<file path="config.mk">
export PLATFORM = ihp-sg13g2
export DESIGN_NAME = mtf_decoder
export DESIGN_NICKNAME = d
export VERILOG_FILES = /design/src/rtl/mtf_decoder.sv
export SDC_FILE = /design/constraint.sdc
export NUM_CORES = 1
export LEC_CHECK = 0
export BUFFER_PORTS_ARGS = -buffer_cell sg13g2_buf_4
export CAP_MARGIN = 20
export CORE_ASPECT_RATIO = 0.75
export CORE_MARGIN = 20
export CORE_UTILIZATION = 40
export CTS_BUF_LIST = sg13g2_buf_8 sg13g2_buf_16
export DETAILED_ROUTE_END_ITERATION = 6
export MAX_ROUTING_LAYER = Metal4
export PLACE_DENSITY_LB_ADDON = 0.25
export SLEW_MARGIN = 10
export SYNTH_ARGS = -nofsm -noshare
export SYNTH_HDL_FRONTEND = slang
export SYNTH_HIERARCHICAL = 1
export SYNTH_SLANG_ARGS = --single-unit
</file>
<file path="constraint.sdc">
create_clock -name clk_in -period 1.17 [get_ports clk_in]
set_input_delay 0.117 -clock clk_in [delete_from_list [all_inputs] [get_ports clk_in]]
set_output_delay 0.117 -clock clk_in [all_outputs]
set_load 0.02 [all_outputs]
</file>
<file path="src/rtl/mtf_decoder.sv">
// mtf_decoder: move-to-front decoder.
// Rebuilds data words from a stream of literal / index tokens while keeping a
// recency list that tracks the encoder's list (entry 0 = most recent).
//
// Ports
//   clk_in, rst_n_in               clock, async active-low reset
//   tok_valid_in / tok_ready_out   token handshake
//   tok_hit_in                     1 = index token, 0 = literal token
//   tok_idx_in                     list index (hit tokens)
//   tok_lit_in                     literal value (literal tokens)
//   data_out / out_valid_out / out_ready_in   decoded word handshake
//   err_out                        one-cycle pulse: hit on an invalid entry
//   list_out                       entry i at [i*WIDTH +: WIDTH]
//   list_valid_out                 per-entry valid bits

// One list entry: loads d when ld is asserted.
module mtf_slot #(
  parameter int WIDTH = 8
) (
  input  logic             clk_in,
  input  logic             rst_n_in,
  input  logic             ld,
  input  logic [WIDTH-1:0] d,
  output logic [WIDTH-1:0] q
);
  always_ff @(posedge clk_in or negedge rst_n_in)
    if (!rst_n_in) q <= '0;
    else if (ld)   q <= d;
endmodule

module mtf_decoder #(
  parameter  int WIDTH = 8,
  parameter  int NUM   = 4,
  localparam int IDXW  = $clog2(NUM)
) (
  input  logic                 clk_in,
  input  logic                 rst_n_in,
  input  logic                 tok_valid_in,
  output logic                 tok_ready_out,
  input  logic                 tok_hit_in,
  input  logic [IDXW-1:0]      tok_idx_in,
  input  logic [WIDTH-1:0]     tok_lit_in,
  output logic [WIDTH-1:0]     data_out,
  output logic                 out_valid_out,
  input  logic                 out_ready_in,
  output logic                 err_out,
  output logic [NUM*WIDTH-1:0] list_out,
  output logic [NUM-1:0]       list_valid_out
);

  logic [NUM-1:0][WIDTH-1:0] ent, ent_d;
  logic [NUM-1:0]            shift;
  logic [WIDTH-1:0]          hit_val, head;
  logic                      hit_vld, accept, lit, hit_ok, hit_bad;

  assign tok_ready_out = !out_valid_out || out_ready_in;
  assign accept        = tok_valid_in && tok_ready_out;

  // Index lookup. An index beyond NUM-1 matches no entry, so it reads as
  // invalid and falls into the error path without a separate range check.
  always_comb begin
    hit_val = '0;
    hit_vld = 1'b0;
    for (int i = 0; i < NUM; i++)
      if (tok_idx_in == IDXW'(i)) begin
        hit_val = ent[i];
        hit_vld = list_valid_out[i];
      end
  end

  assign lit     = !tok_hit_in;
  assign hit_ok  = tok_hit_in && hit_vld;
  assign hit_bad = tok_hit_in && !hit_vld;
  assign head    = lit ? tok_lit_in : hit_val;

  // Literal shifts the whole list; a hit shifts entries 0..k only, and the
  // hit value lands at the front. A k=0 hit reloads entry 0 with itself.
  always_comb begin
    ent_d[0] = head;
    for (int j = 1; j < NUM; j++) ent_d[j] = ent[j-1];
    for (int j = 0; j < NUM; j++)
      shift[j] = accept && (lit || (hit_ok && (int'(tok_idx_in) >= j)));
  end

  for (genvar g = 0; g < NUM; g++) begin : g_slot
    mtf_slot #(.WIDTH(WIDTH)) u_slot (
      .clk_in  (clk_in),
      .rst_n_in(rst_n_in),
      .ld      (shift[g]),
      .d       (ent_d[g]),
      .q       (ent[g])
    );
  end

  assign list_out = ent;

  // Valid bits always form a contiguous prefix; only literals grow it.
  always_ff @(posedge clk_in or negedge rst_n_in)
    if (!rst_n_in)          list_valid_out <= '0;
    else if (accept && lit) list_valid_out <= {list_valid_out[NUM-2:0], 1'b1};

  always_ff @(posedge clk_in or negedge rst_n_in) begin
    if (!rst_n_in) begin
      data_out      <= '0;
      out_valid_out <= 1'b0;
      err_out       <= 1'b0;
    end else begin
      err_out <= accept && hit_bad;
      if (accept) begin
        data_out      <= hit_bad ? '0 : head;
        out_valid_out <= 1'b1;
      end else if (out_ready_in) begin
        out_valid_out <= 1'b0;
      end
    end
  end

endmodule

</file>
==> results of run 1 <==
[where the power goes]
group          internal [mW]  total (mW)  switching, mW
clock network          0.570       0.954          0.384
registers               2.91        3.28          0.375
logic                   1.08        1.81          0.733
total                   4.56        6.05           1.49
[area by class of cell]
type	instances	area [sq um]	share of cell area (%)
clock buffer	9	212	3.98
sequential	46	2250	42.3
timing repair buffer	94	1150	21.6
inverter	12	65.3	1.22
multi-input combinational	127	1640	30.7
clock inverter	2	10.9	0.204
[metrics by stage]
step,worst slack [ns],util [%],hold WS (ns),std cells
floorplan,0.0486,-,0.214,197
global placement,0.0115,49.0,0.283,279
detailed placement,-0.0119,49.0,0.282,279
CTS,0.0480,51.2,0.102,290
global route,-0.00201,51.3,0.0962,290
finish,0.0965,51.3,0.108,290
[routing by layer]
metal	track usage, %	part of all wire [%]
Metal5	-	0
Metal4	0	0.51
Metal3	10.5	51
Metal2	12.7	49
[logic make-up (layout without fill, tap and decap cells)]
kind of cell	after synthesis	in the layout	share of synthesized area (%)
AOI/OAI and AO/OA	20	20	4.28
and+or+nand+nor	58	58	12.6
buffers and inverters	24	117	10.1
DFF	46	46	52.1
muxes	49	49	20.9
[what timing repair did]
action                     4_1_cts  5_1_grt
hold buffers                     0        0
resized for setup                0        5
setup endpoints to repair        0       13
[cells in the final DEF, fill, tap and decap left out, types with 3 or more instances in the layout]
master	count
buf_2	4
dfrbpq_1	46
nand2_1	9
or2_1	11
buf_8	9
buf_1	26
mux2_1	41
nand3b_1	10
inv_1	14
nor2b_1	3
a21oi_1	3
buf_4	64
nor2_1	6
o21ai_1	15
mux2_2	8
nand2b_1	12
[registers in the layout, summed over array words and instances (netlist names)]
signal	flops
g_slot.u_slot/q	32
data_out	8
list_valid_out	4
err_out	1
out_valid_out	1
[worst paths after layout]
| check | startpoint | depth (start not counted) | slack (ns) | to |
|---|---|---|---|---|
| min in group asynchronous | rst_n_in | 1 | 0.17 | g_slot[1].u_slot/q[7] |
| max | list_valid_out[3] | 7 | 0.1 | g_slot[1].u_slot/q[3] |
| min reg2reg | data_out[5] | 2 | 0.29 | data_out[5] |
| min | tok_valid_in | 2 | 0.11 | out_valid_out |
| max in group asynchronous | rst_n_in | 3 | 0.63 | data_out[5] |
| max reg2reg | list_valid_out[3] | 7 | 0.1 | g_slot[1].u_slot/q[3] |
==> flow_metrics.tcl, run 1 <==
set metrics [dict create \
    worst_pin_slew_ns 0.245 \
    drcViolationCount 0 \
    num_tap_cells 0 \
    number_of_h_tree_branching_levels 3 \
    run_status "finished, final reports clean" \
    setup_viol 0 \
    initial_utilization_pct 41.6 \
    yosys_top_cell_area_share_pct 52.1 \
    clock-root-buffer "buf_8" \
    metal4WireLength_microns 44 \
    route.detailed.vias_per_inst 5.58 \
    grt_pass1_wl_microns 13300 \
    num-nets-final 305 \
    final_layout_size_suffix_gt1_share_pct 30.3 \
    synth_top_flop_cell "dfrbpq_1" \
    finalWeightedCongestion 0.625 \
    layout-area-overhead-vs-synth_pct 23.3 \
    synth_common_cells "dfrbpq_1, mux2_1, o21ai_1" \
    nFillCells 577 \
    io_buffers 61 \
    synthesis.nets 212 \
    post_cts.repair.setup_buffers 0 \
    numClockSinks 46 \
    synth_warnings 7 \
    fin_area_sq_mm 0.00533 \
    power.leakage_nw 358 \
    clk-insertion-delay-late_ns 0.17 \
    core_sq_mm 0.0104 \
    design.die.area_sq_mm 0.0208 \
    drt.antenna.violating_nets 0 \
    placement_rows 23 \
    final.period_utilization_pct 91.8 \
    synth_top_cells_by_area "dfrbpq_1, mux2_1, buf_16" \
    cp_data_required_time_ns 1.22 \
    worst-path-max-fanout 4 \
    syn-mean-instance-area_sq_um 21.9 \
    tritoncts "built" \
    initialDrtViolationCount 48 \
    place_hpwl_microns 6840 \
    synth_sequential_area_ratio_pct 52.1 \
    power_mw 6.05 \
    hold_class "in2reg" \
    setup.worst_path.end_class "register" \
    power-per-cell-area_mw_per_mm2 1130 \
    num_io_pins 62 \
    detail_route.wirelength_microns 8620 \
    placedInstanceArea_sq_mm 0.00509 \
    die_width_microns 160 \
    global_route.overflow_total 0 \
    crit_path_max_incr_delay_ns 0.18 \
    crit_family "multiplexers" \
    critical_path.n_buffers_inverters 2 \
    final_critical_delay_including_setup_and_external_delays_ns 1.07 \
    relSlewSlack_pct 90.2 \
    cpMaxStageDelayCell "dfrbpq_1" \
    setup.worst_path.class "reg2reg" \
    wl_metal2_microns 4200 \
    max-vdd-ir-drop_mv 10.6 \
    clock_path_buffers 2 \
    max_clk_rate_mhz 932 \
    timing.setup.tns_ns 0 \
    worst_setup_hold_path_clk_slew_ns 0.03 \
    numCtsBuffers 9 \
    routed-via-count 1617 \
    metal3_routed_length_microns 4380 \
    cap_violations 0 \
    postSynthRegisterBits 46 \
    fanout_violations 0 \
    mappedNetlistArea_sq_mm 0.00432 \
    final_hold_viol_count 0 \
    critPathMostFrequentCell "mux2_1" \
    netlist.top_cell.by_area "dfrbpq_1" \
    firstDrtPassIters 4 \
    initial_antenna_violation_count 0 \
    num_antenna_cells 0 \
    timing.final.max_slew_violations 0 \
    chipHeight_microns 130 \
    number_of_global_route_vias_before_repair 1814 \
    synthMostInstantiatedCell "dfrbpq_1" \
    critical_path_arrival_ns 1.13 \
    grt_use_total_pct 8.00 \
    syn-instance-count 197 \
    start_kind "register" \
    crit_chain "mux2_1 -> mux2_2 -> buf_1 -> nand2b_1 -> a21oi_1 -> buf_4 -> mux2_1" \
    synth.lib_cells_used.distinct 22 \
    grt_max_degree 9 \
    finalClockSkew_ns 0.00251 \
    routedWlPerCell_microns 29.7 \
]
(Power assumes the default switching activity.)
==> run 2: changes to the inputs <==
Settings changed: SYNTH_HIERARCHICAL 1 to not set.
==> run 2 against run 1 <==
Effect of this change: die area down 5.2%; combinational power down 2%; non-clock buffer count down 7; synthesized area down 7.2%; clock power up 0.5%; clock skew up 0.0012 ns; via count down 1.7%; critical path depth down 1; core utilization up 2.8 points.
==> flow_metrics.tcl, run 2 <==
set metrics [dict create \
    run_status "finished, final reports clean" \
    cellInternalPower_mw 4.51 \
    setup_viol 0 \
    synthMostInstantiatedCell "dfrbpq_1" \
    power.combinational.fraction_pct 29.3 \
    place_hpwl_microns 6750 \
    number_of_h_tree_branching_levels 3 \
    grt_max_degree 9 \
    finalWeightedCongestion 0.643 \
    max_clk_rate_mhz 971 \
    setup.worst_path.end_class "register" \
    power-per-cell-area_mw_per_mm2 1160 \
    initial_antenna_violation_count 0 \
    design.die.area_sq_mm 0.0197 \
    drt.antenna.violating_nets 0 \
    synth_top_flop_cell "dfrbpq_1" \
    num-nets-final 276 \
    power_switching_share_pct 25.4 \
    cap_violations 0 \
    power.leakage_nw 315 \
    clock_path_buffers 2 \
    postSynthRegisterBits 46 \
    crit_path_max_incr_delay_ns 0.19 \
    synth_warnings 1 \
    mappedNetlistArea_sq_mm 0.00401 \
    synth_common_cells "dfrbpq_1, mux2_1, a22oi_1" \
    num_antenna_cells 0 \
    drcViolationCount 0 \
    final.period_utilization_pct 88.0 \
    worst-path-max-fanout 8 \
    clock-root-buffer "buf_8" \
    initialDrtViolationCount 74 \
    numClockSinks 46 \
    power_mw 6.04 \
    firstDrtPassIters 4 \
    largest_registers "g_slot.u_slot.q (32), data_out (8), list_valid_out (4)" \
    detail_route.wirelength_microns 8530 \
    largest_reg_flops 32 \
    route.detailed.vias_per_inst 6.09 \
    worst_setup_hold_path_clk_slew_ns 0.03 \
    tritoncts "built" \
    critPathMostFrequentCell "buf_1" \
    io_buffers 61 \
    hold_class "in2reg" \
    critical_path.n_buffers_inverters 2 \
    synth.lib_cells_used.distinct 23 \
    fanout_violations 0 \
    setup.worst_path.class "reg2reg" \
    placement_rows 22 \
    final_layout_size_suffix_gt1_share_pct 30.3 \
    relSlewSlack_pct 88.7 \
    crit_family "simple AND/OR/NAND/NOR gates" \
    routedWlPerCell_microns 32.7 \
    crit_chain "nand2b_2 -> nand2_1 -> buf_1 -> buf_1 -> a22oi_1 -> nand3b_1" \
    cp_data_required_time_ns 1.21 \
    cts-resized-gates 0 \
    numCtsBuffers 9 \
    synth_top_cells_by_area "dfrbpq_1, mux2_1, mux4_1" \
    synth_sequential_area_ratio_pct 56.2 \
    timing.final.ws_setup_ns 0.140 \
    start_kind "register" \
    power_frac_seq_pct 54.8 \
    timing.setup.tns_ns 0 \
    post_cts.repair.setup_buffers 0 \
    critical_path_arrival_ns 1.07 \
    worst_pin_slew_ns 0.284 \
    layout.cells.most_common_list "buf_4, dfrbpq_1, mux2_1" \
    num_io_pins 62 \
    synthesis.nets 189 \
    most_common_cell_after_layout_fill_and_taps_aside "buf_4" \
    global_route.overflow_total 0 \
    initial_utilization_pct 41.9 \
    netlist.top_cell.by_area "dfrbpq_1" \
    layout-area-overhead-vs-synth_pct 29.3 \
    setup_repair_after_global_routing_missed_its_margin "false" \
    grt_pass1_wl_microns 13200 \
    net-switching-power_mw 1.54 \
    cts_hold_buffers 0 \
    die_width_microns 156 \
    max-vdd-ir-drop_mv 12.5 \
    syn-instance-count 174 \
    largest_register "g_slot.u_slot.q" \
    timing.final.max_slew_violations 0 \
    pre_cts_slack_ns 0.0986 \
    num_tap_cells 0 \
    grt_use_total_pct 8.65 \
    routed-via-count 1590 \
    final_critical_delay_including_setup_and_external_delays_ns 1.03 \
    finalClockSkew_ns 0.00374 \
    clkPwrFrac_pct 15.9 \
    number_of_global_route_vias_before_repair 1782 \
    yosys_top_cell_area_share_pct 56.2 \
    clk-insertion-delay-late_ns 0.17 \
    core_sq_mm 0.00958 \
    chipHeight_microns 127 \
    final_hold_viol_count 0 \
    final_core_util_pct 54.1 \
    syn-mean-instance-area_sq_um 23.1 \
    cpMaxStageDelayCell "dfrbpq_1" \
]
==> run 2: changes by cell type in the layout (fill, tap and decap cells not counted), moves of 9 or more <==
cell and change:
mux4_1 +10, or2_1 -9, a22oi_1 +12, nand3_1 +9
mux2_1 -14, o21ai_1 -12
==> run 2: final cells by class <==
class	count	area, sq um
clock buffer	9	212
fill	515	4390
clock inverter	2	10.9
inverter	6	32.7
multi-input combinational	111	1590
sequential	46	2250
timing repair buffer	87	1090
==> run 2: per-stage QoR <==
| stage | area (sq um) | std cells | hold WS [ns] |
|---|---|---|---|
| 6_report | 5190 | 261 | 0.111 |
| 5_1_grt | 5190 | 261 | 0.109 |
| 4_1_cts | 5190 | 261 | 0.102 |
| 3_5_place_dp | 4960 | 250 | 0.304 |
| 3_3_place_gp | 4960 | 250 | 0.291 |
| 2_1_floorplan | 4010 | 174 | 0.214 |
==> run 2: path summary, 6_finish.rpt <==
check                                   from               endpoint  slack (ns)  depth (start not counted)
max reg2reg                    out_valid_out  g_slot[0].u_slot.q[7]        0.14                          6
min reg2reg                list_valid_out[2]      list_valid_out[3]        0.32                          2
max in group asynchronous           rst_n_in  g_slot[0].u_slot.q[1]        0.63                          3
max                            out_valid_out  g_slot[0].u_slot.q[7]        0.14                          6
min in group asynchronous           rst_n_in  g_slot[0].u_slot.q[3]        0.16                          1
min                             tok_valid_in          out_valid_out        0.11                          2
==> run 2: cell families (layout without fill, tap and decap cells) <==
kind of cell    count (synthesis)  after routing  share of synthesized area [%]
compound gates                 20             20                           5.51
buf+inv                        17            104                           4.25
flops                          46             46                           56.2
mux                            37             37                           21.7
simple gates                   54             54                           12.3
==> run 2: per-layer routing <==
metal / global-route usage (%) / vias up / wire [microns]
Metal5: - / - / 0
Metal4: 0 / 0 / 61
Metal3: 10.8 / 12 / 4220
Metal2: 14.5 / 726 / 4240
Metal1: - / 852 / -
==> run 2: worst reg2reg max path, stage by stage (launching register included) <==
cell	delay (ns)
dfrbpq_1	0.19
nand2b_2	0.06
nand2_1	0.15
buf_1	0.13
buf_1	0.16
a22oi_1	0.12
nand3b_1	0.10
==> run 2: power groups by stage <==
stage | sequential (mW) | clock (mW) | combinational (mW)
after floorplan | 3.53 | 0 | 0.593
after global placement | 3.33 | 0 | 1.78
after detailed placement | 3.33 | 0 | 1.80
after CTS | 3.32 | 0.978 | 1.80
after global routing | 3.39 | 1.03 | 1.89
final | 3.31 | 0.959 | 1.77
==> run 3: changes to the inputs <==
Clock period 1.17 ns to 1.01 ns, I/O delays scaled along.
==> run 3 against run 2 <==
Effect of this change: cell area is 0.98% higher; hold slack got worse by 0.0062 ns; total power grew 16%; worst setup slack lost 0.10 ns; clock skew down 0.00067 ns; sequential share of layout area down 0.42 points; global-route usage down 0.37 points; wire length down 1.5%; first-iteration DRC count decreased by 2.7%; largest cell class unchanged.
==> flow_metrics.tcl, run 3 (synthesized netlist as in run 2, its figures left out) <==
set metrics [dict create \
    timing.final.max_slew_violations 0 \
    timing.setup.tns_ns 0 \
    power_frac_seq_pct 54.7 \
    numClockSinks 46 \
    worst_setup_hold_path_clk_slew_ns 0.03 \
    routed-via-count 1655 \
    hold_ws_ns 0.104 \
    detail_route.wirelength_microns 8400 \
    firstDrtPassIters 4 \
    run_status "finished, final reports clean" \
    post_cts.repair.setup_buffers 0 \
    start_kind "register" \
    die_width_microns 156 \
    cellInternalPower_mw 5.24 \
    num_tap_cells 0 \
    final_layout_size_suffix_gt1_share_pct 33.6 \
    hold_class "in2reg" \
    fanout_violations 0 \
    power_mw 7.00 \
    max-vdd-ir-drop_mv 17.0 \
    cap_violations 0 \
    final_core_util_pct 54.7 \
    setup_viol 0 \
    chipHeight_microns 127 \
    clkPwrFrac_pct 15.8 \
    worst_pin_slew_ns 0.222 \
    route.detailed.vias_per_inst 6.32 \
    initialDrtViolationCount 72 \
    placement_rows 22 \
    grt_pass1_wl_microns 12700 \
    design.die.area_sq_mm 0.0197 \
    most_common_cell_after_layout_fill_and_taps_aside "buf_4" \
    crit_family "simple AND/OR/NAND/NOR gates" \
    timing.critical_path.from "out_valid_out" \
    layout-area-overhead-vs-synth_pct 30.5 \
    clock-root-buffer "buf_8" \
    power.leakage_nw 311 \
    grt_max_degree 9 \
    multi_input_comb_area_sq_mm 0.00159 \
    clk-insertion-delay-late_ns 0.17 \
    initial_utilization_pct 41.9 \
    global_route.overflow_total 0 \
    crit_chain "nand2b_2 -> nand2_2 -> buf_1 -> buf_2 -> a22oi_1 -> nand3b_1" \
    final_hold_viol_count 0 \
    place_hpwl_microns 6570 \
    final_critical_delay_including_setup_and_external_delays_ns 0.974 \
    cts_hold_buffers 0 \
    finalWeightedCongestion 0.636 \
    core_sq_mm 0.00958 \
    max_clk_rate_mhz 1030 \
    net-switching-power_mw 1.76 \
    drt.antenna.violating_nets 0 \
    number_of_global_route_vias_before_repair 1844 \
    relSlewSlack_pct 91.1 \
    numCtsBuffers 9 \
    drcViolationCount 0 \
    tritoncts "built" \
    finalClockSkew_ns 0.00307 \
    fin_area_sq_mm 0.00524 \
    largest_register "g_slot.u_slot.q" \
    hold_path_startpoint "tok_valid_in" \
    nFillCells 526 \
    dpl.cell_count 251 \
    final.period_utilization_pct 96.5 \
    setup.worst_path.end_class "register" \
    clock_path_buffers 2 \
    initial_antenna_violation_count 0 \
    cpMaxStageDelayCell "dfrbpq_1" \
    regArea_sq_mm 0.00225 \
    number_of_h_tree_branching_levels 3 \
    largest_registers "g_slot.u_slot.q (32), data_out (8), list_valid_out (4)" \
    power_switching_share_pct 25.2 \
    setup.worst_path.class "reg2reg" \
    power-per-cell-area_mw_per_mm2 1340 \
    num_antenna_cells 0 \
    instances_no_fill 262 \
    setup_repair_after_global_routing_missed_its_margin "true" \
    timing.final.ws_setup_ns 0.0357 \
    critical_path.n_buffers_inverters 2 \
    placedInstanceArea_sq_mm 0.00499 \
    num-nets-final 277 \
    io_buffers 61 \
    critical_path_arrival_ns 1.02 \
    layout.cells.most_common_list "buf_4, dfrbpq_1, mux2_1" \
    worst-path-max-fanout 8 \
    pre_cts_slack_ns -0.0325 \
    rr_startpoint "out_valid_out" \
    routedWlPerCell_microns 32.0 \
    cp_data_required_time_ns 1.05 \
    num_io_pins 62 \
    power.combinational.fraction_pct 29.5 \
    crit_path_max_incr_delay_ns 0.19 \
    grt_use_total_pct 8.28 \
    largest_reg_flops 32 \
]
## run 3: changes by cell type in the layout (fill, tap and decap cells not counted), sizes merged
cell,delta
buf,+1
## run 3: routing by layer
layer,track usage (%),wire (microns),vias to the layer above
Metal5,-,0,-
Metal4,0.119,114,0
Metal3,10.8,4230,28
Metal2,13.2,4050,773
Metal1,-,-,854
## run 3: worst reg2reg max path: cells and delay by family, from the launching register on
kind,cells,stage delay [ns]
AND/OR/NAND/NOR,3,0.29
buffers and inverters,2,0.25
AO/OA/AOI/OAI,1,0.13
flip-flops,1,0.19
## run 3: final timing paths
kind | endpoint | cells after the start | slack, ns
setup / recovery | g_slot[0].u_slot.q[7] | 6 | 0.04
hold / removal | out_valid_out | 2 | 0.10
setup reg to reg | g_slot[0].u_slot.q[7] | 6 | 0.04
hold reg to reg | list_valid_out[3] | 2 | 0.32
max in group asynchronous | g_slot[2].u_slot.q[7] | 3 | 0.50
min in group asynchronous | g_slot[0].u_slot.q[6] | 1 | 0.14
## run 3: area by class of cell
class	instances	share of cell area (%)
Inverter	6	0.624
Clock inverter	2	0.208
Timing Repair Buffer	88	21.7
Sequential cell	46	43.0
Clock buffer	9	4.05
Multi-Input combinational cell	111	30.4
## run 3: repair_timing
action / 4_1_cts / 5_1_grt
gates resized for setup: 1 / 4
gates cloned: 0 / 0
endpoints found under the setup margin: 1 / 13
## run 3: power by group through the flow
stage | Sequential, mW | Clock, mW | Combinational (mW)
final | 3.83 | 1.11 | 2.07
after global placement | 3.85 | 0 | 2.08
after floorplan | 4.09 | 0 | 0.687
after global routing | 3.91 | 1.18 | 2.21
after detailed placement | 3.86 | 0 | 2.09
after CTS | 3.84 | 1.12 | 2.10
